**src/rtl/cube_frame_uart_tx.sv**
```systemverilog
`default_nettype none
// ============================================================================
//  Module      : cube_frame_uart_tx
//  Description : Streams one LED-cube frame over an 8N1 UART line. A frame is
//                the sync byte HEADER, FRAME_BYTES payload bytes read from an
//                external frame buffer (one-cycle read latency), and an 8-bit
//                modulo-256 checksum of the payload.
//  Ports       : clk_clk        - single clock, rising edge
//                reset_reset_n  - synchronous active-low reset
//                frame_start    - one-cycle request to send a frame
//                rd_addr[7:0]   - frame-buffer read address (payload index)
//                rd_data[7:0]   - frame-buffer read data, one cycle after addr
//                txd            - UART serial output, idle high, LSB first
//                busy           - frame in progress
//                done           - one-cycle pulse after final stop bit
//  Revision    : 1.0 - initial release
// ============================================================================
module cube_frame_uart_tx #(
   parameter int         CLKS_PER_BIT = 434,
   parameter int         FRAME_BYTES  = 64,
   parameter logic [7:0] HEADER       = 8'hA5
) (
   input  logic       clk_clk,
   input  logic       reset_reset_n,
   input  logic       frame_start,
   output logic [7:0] rd_addr,
   input  logic [7:0] rd_data,
   output logic       txd,
   output logic       busy,
   output logic       done
);

   localparam logic [2:0] c_IDLE  = 3'd0;
   localparam logic [2:0] c_FETCH = 3'd1;
   localparam logic [2:0] c_START = 3'd2;
   localparam logic [2:0] c_DATA  = 3'd3;
   localparam logic [2:0] c_STOP  = 3'd4;

   localparam logic [15:0] c_BAUD_LAST    = 16'(CLKS_PER_BIT - 1);
   // Byte slot numbering within a frame: 0 = header, 1..FRAME_BYTES = payload,
   // FRAME_BYTES+1 = checksum.
   localparam logic [8:0]  c_LAST_PAYLOAD = 9'(FRAME_BYTES);
   localparam logic [8:0]  c_LAST_BYTE    = 9'(FRAME_BYTES + 1);

   logic [2:0]  r_state;
   logic [15:0] r_baud;
   logic [2:0]  r_bit;
   logic [7:0]  r_shift;
   logic [7:0]  r_sum;
   logic [8:0]  r_byte;
   logic [7:0]  r_addr;
   logic        r_done;
   logic        w_baud_end;
   logic        w_txd;

   assign w_baud_end = (r_baud == c_BAUD_LAST);

   always_ff @(posedge clk_clk) begin
      if (!reset_reset_n) begin
         r_state <= c_IDLE;
         r_baud  <= 16'd0;
         r_bit   <= 3'd0;
         r_shift <= 8'd0;
         r_sum   <= 8'd0;
         r_byte  <= 9'd0;
         r_addr  <= 8'd0;
         r_done  <= 1'b0;
      end else begin
         r_done <= 1'b0;
         case (r_state)
            c_IDLE: begin
               // A request coinciding with the done pulse is dropped so that
               // back-to-back frames always need a fresh request.
               if (frame_start && !r_done) begin
                  r_state <= c_START;
                  r_shift <= HEADER;
                  r_sum   <= 8'd0;
                  r_byte  <= 9'd0;
                  r_baud  <= 16'd0;
                  r_bit   <= 3'd0;
               end
            end

            c_START: begin
               if (w_baud_end) begin
                  r_baud  <= 16'd0;
                  r_state <= c_DATA;
               end else begin
                  r_baud <= r_baud + 16'd1;
               end
            end

            c_DATA: begin
               if (w_baud_end) begin
                  r_baud <= 16'd0;
                  if (r_bit == 3'd7) begin
                     r_bit   <= 3'd0;
                     r_state <= c_STOP;
                  end else begin
                     r_bit   <= r_bit + 3'd1;
                     r_shift <= {1'b0, r_shift[7:1]};
                  end
               end else begin
                  r_baud <= r_baud + 16'd1;
               end
            end

            c_STOP: begin
               if (w_baud_end) begin
                  r_baud <= 16'd0;
                  if (r_byte == c_LAST_BYTE) begin
                     r_state <= c_IDLE;
                     r_done  <= 1'b1;
                  end else begin
                     r_state <= c_FETCH;
                     r_byte  <= r_byte + 9'd1;
                     // The next slot is payload index r_byte; the checksum
                     // slot needs no read, so the address simply holds.
                     if (r_byte < c_LAST_PAYLOAD) begin
                        r_addr <= r_byte[7:0];
                     end
                  end
               end else begin
                  r_baud <= r_baud + 16'd1;
               end
            end

            c_FETCH: begin
               // Cycle 0 presents the address, cycle 1 sees valid read data.
               if (r_baud == 16'd1) begin
                  r_baud  <= 16'd0;
                  r_state <= c_START;
                  if (r_byte <= c_LAST_PAYLOAD) begin
                     r_shift <= rd_data;
                     r_sum   <= r_sum + rd_data;
                  end else begin
                     r_shift <= r_sum;
                  end
               end else begin
                  r_baud <= r_baud + 16'd1;
               end
            end

            default: begin
               r_state <= c_IDLE;
               r_baud  <= 16'd0;
            end
         endcase
      end
   end

   always_comb begin
      w_txd = 1'b1;
      case (r_state)
         c_START: w_txd = 1'b0;
         c_DATA:  w_txd = r_shift[0];
         default: w_txd = 1'b1;
      endcase
   end

   assign txd     = w_txd;
   assign busy    = (r_state != c_IDLE);
   assign done    = r_done;
   assign rd_addr = r_addr;

endmodule
`default_nettype wire

```
**config.mk**
```make
export PLATFORM = ihp-sg13g2
export DESIGN_NAME = cube_frame_uart_tx
export DESIGN_NICKNAME = d
export VERILOG_FILES = /design/src/rtl/cube_frame_uart_tx.sv
export SDC_FILE = /design/constraint.sdc
export NUM_CORES = 1
export LEC_CHECK = 0
export BUFFER_PORTS_ARGS = -buffer_cell sg13g2_buf_2
export CORE_MARGIN = 20
export CORE_UTILIZATION = 65
export DETAILED_ROUTE_END_ITERATION = 6
export GPL_ROUTABILITY_DRIVEN = 0
export PLACE_DENSITY = 0.92
export RECOVER_POWER = 50
export SYNTH_ARGS = -nofsm -noshare
export SYNTH_HDL_FRONTEND = slang
export SYNTH_SLANG_ARGS = --single-unit
```
**constraint.sdc**
```tcl
create_clock -name clk_clk -period 3.94 [get_ports clk_clk]
set_input_delay 0.788 -clock clk_clk [delete_from_list [all_inputs] [get_ports clk_clk]]
set_output_delay 0.788 -clock clk_clk [all_outputs]
set_load 0.05 [all_outputs]
```
==> impl_metrics.yaml, run 1 <==
floorplanning:
  tap_cells: 0
  rows: 25
  die_x_um: 140
  die_h_um: 140
  core_area_mm2: 0.00939
  die-area_mm2: 0.0196
  io-pin-count: 22
  start_util: 0.692
clocking:
  clock-sinks: 56
  cts.htree.levels: 3
  cts_hold_buf: 0
  clk_pin_slew_ns: 0.05
  clock_latency_ns: 0.24
  cts_setup_buffers: 0
  cts_buffer_depth: 2
  tritoncts: "done"
  root_buffer: "buf_4"
  numCtsBuffers: 9
  cts-resized-gates: 0
place:
  dpl_cell_area_mm2: 0.00679
  dp_hpwl_um: 8260
  port_buffers: 21
  place_inst: 479
yosys:
  synth_compound_area_frac: 0.116
  yosysWarningCount: 1
  synth_comb_area_leader: "simple AND/OR/NAND/NOR gates"
  yosysSeqAreaShare: 0.422
  synth.distinct_cells: 36
  syn-instance-count: 424
  ys_seq_elements: 56
  muxShareOfSynthArea: 0.0475
  synth.avg_cell_area_um2: 15.3
  synth_xor_area_frac: 0.0424
  syn_area_mm2: 0.00650
  synth-main-ff-cell: "dfrbpq_1"
  synthSimpleGateAreaFrac: 0.296
sta:
  fin_hold_ws_ns: 0.283
  setup_viol: 0
  tns_ns: 0
  max-slew-margin-rel: 0.824
  min_period_ns: 2.00
  drv_fanout: 0
  fin_skew_ns: 0.00580
  hold_violations: 0
  finalCritPeriodShare: 0.508
  maxSlewViolCount: 0
  rsz0062_at_grt: "false"
  max_freq_ghz: 0.500
  worst_pin_slew_ns: 0.441
cells_and_area:
  fin_nets: 501
  num_antenna_cells: 0
  area.sequential_mm2: 0.00274
  drive_gt1_frac: 0.0635
  area_growth_pct: 6.00
  multiInputGateArea_mm2: 0.00325
  num-fill-cells: 456
  final_area_mm2: 0.00689
  instances_no_fill: 488
critical_path:
  r2r_setup_slack_ns: 1.94
  start_kind: "flip-flop"
  endpoint: "r_sum[6]"
  path_class: "flip-flop to flip-flop"
  endpoint_kind: "flip-flop"
  r2r-end: "r_sum[6]"
  worstPathRequired_ns: 4.05
  crit_fanout: 6
  r2r_cells: 7
  crit_start: "r_baud[0]"
  timing.rr.start: "r_baud[0]"
  worstPathArrival_ns: 2.11
min_path:
  hold_class: "flip-flop to flip-flop"
  holdCritStartpoint: "rd_addr[6]"
route:
  wire_per_inst_um: 21.8
  via_per_inst: 6.18
  drc: 0
  wl_um: 10600
  vias: 3015
  dr.pass1.iters: 4
  ant_nets: 0
  drt_iter0_markers: 184
global_route:
  grt.total_usage: 0.0755
  global_route.overflow_total: 0
  grt_pass1_vias: 2989
  grt_max_degree: 9
  grt_pass1_wl_um: 17500
  grt_antenna_before_repair: 0
power_and_ir_drop:
  vdd_drop_max_uv: 2600
  power.density_cell_area_mw_per_mm2: 162
  total_leakage_power_nw: 183
flow_run:
  drv_cap: 0
outcome:
  status: "completed"
## synth_stat cells (all sizes together) (9+ instances only)
cell | count | area, um^2
and2 | 19 | 172
nor2b | 13 | 118
buf | 36 | 408
xnor2 | 11 | 160
o21ai | 32 | 290
nand2 | 30 | 221
a21oi | 31 | 281
nor3 | 17 | 176
nand3 | 16 | 145
nand4 | 11 | 120
nor2 | 48 | 359
dfrbpq | 56 | 2740
nand2b | 9 | 81.6
nor4 | 13 | 196
mux2 | 17 | 308
inv | 14 | 78.0
## state kept, by name, summed over array words and instances (netlist names)
signal	count
done	1
r_shift	8
r_state	3
r_sum	8
r_byte	9
r_bit	3
r_baud	16
rd_addr	8
## layout by cell type (no fill, tap or decap)
| cell type | instances |
|---|---|
| a21oi_1 | 31 |
| mux2_1 | 17 |
| or3_1 | 4 |
| buf_1 | 24 |
| nor4_1 | 8 |
| buf_2 | 12 |
| xor2_1 | 8 |
| inv_1 | 13 |
| nand2_2 | 1 |
| nand4_1 | 11 |
| xnor2_1 | 11 |
| nand2_1 | 29 |
| and2_1 | 19 |
| o21ai_1 | 32 |
| or2_1 | 8 |
| inv_2 | 1 |
| buf_4 | 9 |
| nand3b_1 | 6 |
| nor3_2 | 2 |
| nor4_2 | 5 |
| nor2_1 | 47 |
| nand2b_1 | 9 |
| and3_1 | 5 |
| dfrbpq_1 | 56 |
| a21o_1 | 5 |
| a22oi_1 | 4 |
| nor2b_1 | 13 |
| a221oi_1 | 5 |
| and4_1 | 1 |
| or4_1 | 4 |
| nand3_1 | 16 |
| tiehi | 56 |
| nor2_2 | 1 |
| nor3_1 | 15 |
## area by class of cell
cell class,instances,area share
flip-flops and latches,56,0.398
clock buffers,9,0.0190
repair buffers,36,0.0411
tie cells,56,0.0590
inverters,14,0.0113
multi-input cells,317,0.471
## stage by stage
| stage | worst slack, ns | power [mW] | utilization |
|---|---|---|---|
| detailed placement | 1.85 | 0.925 | 0.723 |
| floorplan | 2.05 | 0.903 | - |
| CTS | 1.96 | 1.12 | 0.737 |
| global placement | 1.95 | 0.919 | 0.723 |
| global route | 1.79 | 1.15 | 0.734 |
| finish | 1.94 | 1.12 | 0.734 |
## cells by family after synthesis
group | count (synthesis)
other | 1
DFF | 56
and+or+nand+nor | 204
buffers and inverters | 50
xor gates and xnor gates | 19
AOI/OAI and AO/OA | 77
muxes | 17
## routing by layer
metal   up-vias  routed length, um  global-route usage
Metal1     1572                  -                   -
Metal2     1341               5800               0.197
Metal3       95               4490               0.115
Metal4        7                322                   0
Metal5        -                 16                   0
## critical path, stage by stage (launching register included)
cell	delay (ns)
dfrbpq_1	0.24
nor2b_1	0.16
nand4_1	0.34
o21ai_1	0.30
nand4_1	0.45
and2_1	0.20
a22oi_1	0.09
nand3b_1	0.09
## where the power goes
part           internal [mW]  switching, mW
logic                 0.0425         0.0782
clock network         0.0843          0.116
registers              0.787        0.00753
## worst min path at each step
stage                 endpoint  slack, ns  cells past startpoint
floorplan           r_shift[0]       0.28                      2
global placement    rd_addr[7]       0.27                      1
detailed placement  rd_addr[6]       0.28                      1
CTS                 rd_addr[6]       0.29                      1
global route        rd_addr[6]       0.30                      1
finish              rd_addr[6]       0.28                      1
Note: power is estimated with default switching activity, not from simulation.
==> inputs of run 2 (changes only) <==
--- a/config.mk
+++ b/config.mk
@@ -7,10 +7,10 @@
 export LEC_CHECK = 0
 export BUFFER_PORTS_ARGS = -buffer_cell sg13g2_buf_2
 export CORE_MARGIN = 20
-export CORE_UTILIZATION = 65
+export CORE_UTILIZATION = 55
 export DETAILED_ROUTE_END_ITERATION = 6
 export GPL_ROUTABILITY_DRIVEN = 0
-export PLACE_DENSITY = 0.92
+export PLACE_DENSITY = 0.83
 export RECOVER_POWER = 50
 export SYNTH_ARGS = -nofsm -noshare
 export SYNTH_HDL_FRONTEND = slang
==> constraint.sdc (replaced) <==
create_clock -name clk_clk -period 1.6 [get_ports clk_clk]
set_input_delay 0.32 -clock clk_clk [delete_from_list [all_inputs] [get_ports clk_clk]]
set_output_delay 0.32 -clock clk_clk [all_outputs]
set_load 0.05 [all_outputs]
==> run 2 against run 1 <==
Worst hold slack lost 0.0016 ns. Via count grew 2.2%. Critical path type unchanged. Final area grew 3.9%. Setup slack lost 1.8 ns. Total power grew 150%.
==> impl_metrics.yaml, run 2 (same netlist as run 1, synthesis figures left out) <==
clocking:
  clock_latency_ns: 0.23
  root_buffer: "buf_4"
  clock-sinks: 56
  numCtsBuffers: 9
  tritoncts: "done"
  clk_pin_slew_ns: 0.05
  cts.htree.levels: 3
  cts_buffer_depth: 2
cells_and_area:
  num_antenna_cells: 0
  layout_commonest_cell: "tiehi"
  num-fill-cells: 630
  utilization: 0.623
  reg_top3: "r_baud x16, r_byte x9"
  drive_gt1_frac: 0.0875
  area_growth_pct: 10.1
  largest-register: "r_baud"
  multiInputGateArea_mm2: 0.00328
  final_cell_mix: "56 x tiehi, 53 x dfrbpq_1, 45 x nor2_1"
  instances_no_fill: 514
  fin_nets: 527
  largest_reg_flops: 16
  area.sequential_mm2: 0.00275
sta:
  worst_pin_slew_ns: 0.284
  fin_skew_ns: 0.00617
  maxSlewViolCount: 0
  drv_fanout: 0
  max-slew-margin-rel: 0.887
  finalCritPeriodShare: 0.916
  min_period_ns: 1.47
  setup_viol: 0
  hold_violations: 0
  max_freq_ghz: 0.682
power_and_ir_drop:
  total_leakage_power_nw: 293
  fin_total_pwr_mw: 2.78
  vdd_drop_max_uv: 4110
  comb_power_share: 0.115
  p_sw_frac: 0.184
  p_seq_frac: 0.704
  power.density_cell_area_mw_per_mm2: 389
  p_clk_frac: 0.181
  internal-power_mw: 2.27
  p_sw_mw: 0.513
place:
  port_buffers: 21
  dp_hpwl_um: 8490
  place_inst: 496
route:
  vias: 3081
  drc: 0
  ant_nets: 0
  wl_um: 11000
  wire_per_inst_um: 21.3
  dr.pass1.iters: 4
  via_per_inst: 5.99
  drt_iter0_markers: 155
critical_path:
  worstPathArrival_ns: 1.58
  start_kind: "flip-flop"
  worstPathRequired_ns: 1.72
  crit_fanout: 5
  path_class: "flip-flop to flip-flop"
  crit_start: "r_baud[11]"
  endpoint_kind: "flip-flop"
  timing.rr.start: "r_baud[11]"
outcome:
  status: "completed"
floorplanning:
  io-pin-count: 22
  start_util: 0.566
  die_h_um: 149
  tap_cells: 0
  die-area_mm2: 0.0221
  rows: 28
  die_x_um: 149
  core_area_mm2: 0.0115
flow_run:
  drv_cap: 0
global_route:
  grt_max_degree: 9
  global_route.overflow_total: 0
  grt.total_usage: 0.0691
  grt_antenna_before_repair: 0
  grt_pass1_wl_um: 18000
  grt_pass1_vias: 3028
min_path:
  hold_class: "flip-flop to flip-flop"
  holdCritStartpoint: "rd_addr[6]"
[run 2: per-stage QoR]
| step | hold slack (ns) | setup TNS [ns] | cell area (um^2) | worst slack (ns) |
|---|---|---|---|---|
| 2_1_floorplan | 0.278 | 0 | 6900 | 0.176 |
| 3_3_place_gp | 0.268 | 0 | 6940 | 0.0830 |
| 3_5_place_dp | 0.273 | 0 | 6940 | 0.0401 |
| 4_1_cts | 0.287 | 0 | 7070 | 0.0238 |
| 5_1_grt | 0.276 | -0.0139 | 7150 | -0.0139 |
| 6_report | 0.281 | 0 | 7150 | 0.134 |
[run 2: cell type report]
cell class	instances	share of cell area
repair buffers	62	0.0710
multi-input cells	317	0.459
clock buffers	9	0.0183
flip-flops and latches	56	0.384
inverters	14	0.0109
tie cells	56	0.0568
[run 2: worst paths after layout]
kind,endpoint,slack (ns),cells past startpoint
worst min register to register,rd_addr[6],0.28,1
worst max-delay path,r_sum[2],0.13,8
worst min-delay path,rd_addr[6],0.28,1
worst max register to register,r_sum[2],0.13,8
[run 2: layer usage]
| metal | vias up | wire length [um] | GRT usage |
|---|---|---|---|
| Metal5 | - | 0 | 0 |
| Metal4 | 0 | 351 | 0 |
| Metal3 | 73 | 4470 | 0.104 |
| Metal2 | 1381 | 6130 | 0.182 |
| Metal1 | 1627 | - | - |
[run 2: power groups by stage]
stage	sequential (mW)	clock, mW	combinational, mW
3_3_place_gp	1.99	0	0.292
3_5_place_dp	1.99	0	0.300
5_1_grt	1.96	0.564	0.354
4_1_cts	1.96	0.518	0.303
6_report	1.96	0.503	0.321
2_1_floorplan	1.98	0	0.247
[run 2: timing repair]
item	4_1_cts	5_1_grt
hold buffers	0	0
resized for setup	0	8
endpoints found under the setup margin	0	19
setup buffers	0	9
[run 2: worst max-delay path, stage by stage, from the launching register on]
cell and delay (ns):
dfrbpq_1 0.23, nor4_2 0.17, nand4_1 0.16, o21ai_1 0.21
nand4_1 0.17, buf_1 0.17, a21o_1 0.13, a21oi_1 0.07
nor2_1 0.04
==> inputs of run 3 (changes only) <==
--- a/config.mk
+++ b/config.mk
@@ -5,6 +5,7 @@
 export SDC_FILE = /design/constraint.sdc
 export NUM_CORES = 1
 export LEC_CHECK = 0
+export ABC_AREA = 1
 export BUFFER_PORTS_ARGS = -buffer_cell sg13g2_buf_2
 export CORE_MARGIN = 20
 export CORE_UTILIZATION = 55
==> run 3 against run 2 <==
First-iteration DRC count grew 10%. Total power up 34%. Via count shrank 11%. Worst hold slack better by 0.0053 ns. Setup slack got worse by 0.017 ns. Clock power shrank 4%. Synthesized cell count shrank 4.2%. Area after synthesis decreased by 8.4%. Critical path depth grew 3. Cell count down 2.9%. Routed wire length shrank 12%. Critical path type unchanged. Largest cell class is now registers.
==> impl_metrics.yaml, run 3 <==
clocking:
  root_buffer: "buf_4"
  tritoncts: "done"
  cts.htree.levels: 3
  numCtsBuffers: 9
  cts_buffer_depth: 2
  clock_latency_ns: 0.23
  clock-sinks: 56
  clk_pin_slew_ns: 0.05
yosys:
  ys_seq_elements: 56
  netlist_top_cells_count: "56 x dfrbpq_1, 50 x a21oi_1, 41 x inv_1"
  synth.avg_cell_area_um2: 14.7
  synth-main-ff-cell: "dfrbpq_1"
  yosysSeqAreaShare: 0.461
  synth_top_area_frac: 0.461
  yosysWarningCount: 1
  synth_most_common_cell: "dfrbpq_1"
  yosys-top-cells-area: "dfrbpq_1 46%, a21oi_1 7.6%, nand2_1 4.9%"
  synth.distinct_cells: 34
  syn_area_mm2: 0.00595
  yosysTopAreaCell: "dfrbpq_1"
  syn-instance-count: 406
cells_and_area:
  drive_gt1_frac: 0.168
  reg_top3: "r_baud x16, r_byte x9"
  multiInputGateArea_mm2: 0.00267
  fin_nets: 512
  num-fill-cells: 532
  area_growth_pct: 11.8
  area.sequential_mm2: 0.00274
  instances_no_fill: 499
  final_area_mm2: 0.00665
  final_cell_mix: "56 x dfrbpq_1, 56 x tiehi, 51 x a21oi_1"
  largest-register: "r_baud"
  largest_reg_flops: 16
  num_antenna_cells: 0
sta:
  drv_fanout: 0
  tns_ns: 0
  max_freq_ghz: 0.674
  worst_pin_slew_ns: 0.283
  max-slew-margin-rel: 0.887
  hold_violations: 0
  setup_slack_ns: 0.117
  maxSlewViolCount: 0
  setup_viol: 0
  rsz0062_at_grt: "false"
  fin_skew_ns: 0.00763
  finalCritPeriodShare: 0.927
  min_period_ns: 1.48
route:
  drt_iter0_markers: 171
  wl_um: 9680
  via_per_inst: 5.51
  ant_nets: 0
  dr.pass1.iters: 4
  vias: 2749
  wire_per_inst_um: 19.4
  drc: 0
critical_path:
  crit_fanout: 5
  crit_chain: "nand2_1 > nor3_2 > nor2b_1 > nor2_1 > nor2_2 > inv_1 > nor3_1 > nand2_1 > inv_2 > o21ai_1 > a21oi_1"
  worstPathRequired_ns: 1.71
  path_class: "flip-flop to flip-flop"
  start_kind: "flip-flop"
  slowest_stage: "dfrbpq_1"
  crit_top_cell: "nand2_1"
  slowest_delay_ns: 0.25
  endpoint_kind: "flip-flop"
  worstPathArrival_ns: 1.59
global_route:
  grt_max_degree: 9
  grt.total_usage: 0.0641
  grt_pass1_vias: 2741
  grt_pass1_wl_um: 15800
  grt_antenna_before_repair: 0
  global_route.overflow_total: 0
power_and_ir_drop:
  vdd_drop_max_uv: 5320
  p_seq_frac: 0.597
  internal-power_mw: 2.65
  p_clk_frac: 0.130
  p_sw_frac: 0.288
  power.density_cell_area_mw_per_mm2: 561
  total_leakage_power_nw: 244
  p_sw_mw: 1.07
  comb_power_share: 0.273
outcome:
  status: "completed"
floorplanning:
  io-pin-count: 22
  tap_cells: 0
  rows: 26
  die_h_um: 144
  die-area_mm2: 0.0207
  start_util: 0.584
  core_area_mm2: 0.0102
  die_x_um: 144
place:
  port_buffers: 21
  dp_hpwl_um: 7910
  dpl_cell_area_mm2: 0.00657
  place_inst: 490
  place_ws_ns: 0.0589
min_path:
  hold_class: "flip-flop to flip-flop"
flow_run:
  drv_cap: 0
-- run 3: timing repair --
item,CTS,global route
hold buffers,0,0
hold endpoints to repair,0,0
setup endpoints to repair,0,1
setup buffers,0,0
gates resized for setup,0,1
-- run 3: path summary, 6_finish.rpt --
check        startpoint         end  slack, ns  cells past startpoint
max           r_baud[8]  r_state[0]       0.12                     11
max reg2reg   r_baud[8]  r_state[0]       0.12                     11
min          rd_addr[0]  rd_addr[0]       0.29                      2
min reg2reg  rd_addr[0]  rd_addr[0]       0.29                      2
-- run 3: logic make-up after synthesis --
kind of cell	Yosys count	share of synthesized area
flip-flops	56	0.461
AND/OR/NAND/NOR	185	0.294
XOR/XNOR	6	0.0146
AO/OA/AOI/OAI	87	0.136
multiplexers	2	0.00671
buffers and inverters	69	0.0857
other	1	0.00122
-- run 3: area by class of cell --
class                      count  area share
clock buffer                   9      0.0196
inverter                      63      0.0646
multi-input combinational    280       0.401
sequential                    56       0.412
tie                           56      0.0611
timing repair buffer          35      0.0415
-- run 3: power by group through the flow --
stage	Combinational (mW)	Sequential [mW]	Clock, mW
after floorplan	0.809	2.24	0
after global placement	0.995	2.25	0
after detailed placement	1.03	2.26	0
after CTS	1.03	2.23	0.504
after global routing	1.13	2.24	0.548
final	1.02	2.23	0.485
-- run 3: worst max-delay path: cells and delay by family (launching register included) --
| family | cells | cell delay [ns] |
|---|---|---|
| buffers and inverters | 2 | 0.13 |
| AND/OR/NAND/NOR | 7 | 0.86 |
| AO/OA/AOI/OAI | 2 | 0.12 |
| flip-flops | 1 | 0.25 |
-- run 3: routing by layer --
layer / vias to the layer above / wire length, um / global-route usage / share of wire
Metal1: 1518 / - / - / -
Metal2: 1194 / 5450 / 0.166 / 0.56
Metal3: 37 / 4040 / 0.0986 / 0.42
Metal4: 0 / 182 / 0 / 0.019
Metal5: - / 0 / 0 / 0
-- run 3: metrics by stage --
step,util,power [mW],hold slack (ns)
floorplan,-,3.05,0.265
global placement,0.644,3.25,0.272
detailed placement,0.644,3.28,0.279
CTS,0.657,3.76,0.280
global route,0.653,3.91,0.273
finish,0.653,3.73,0.286
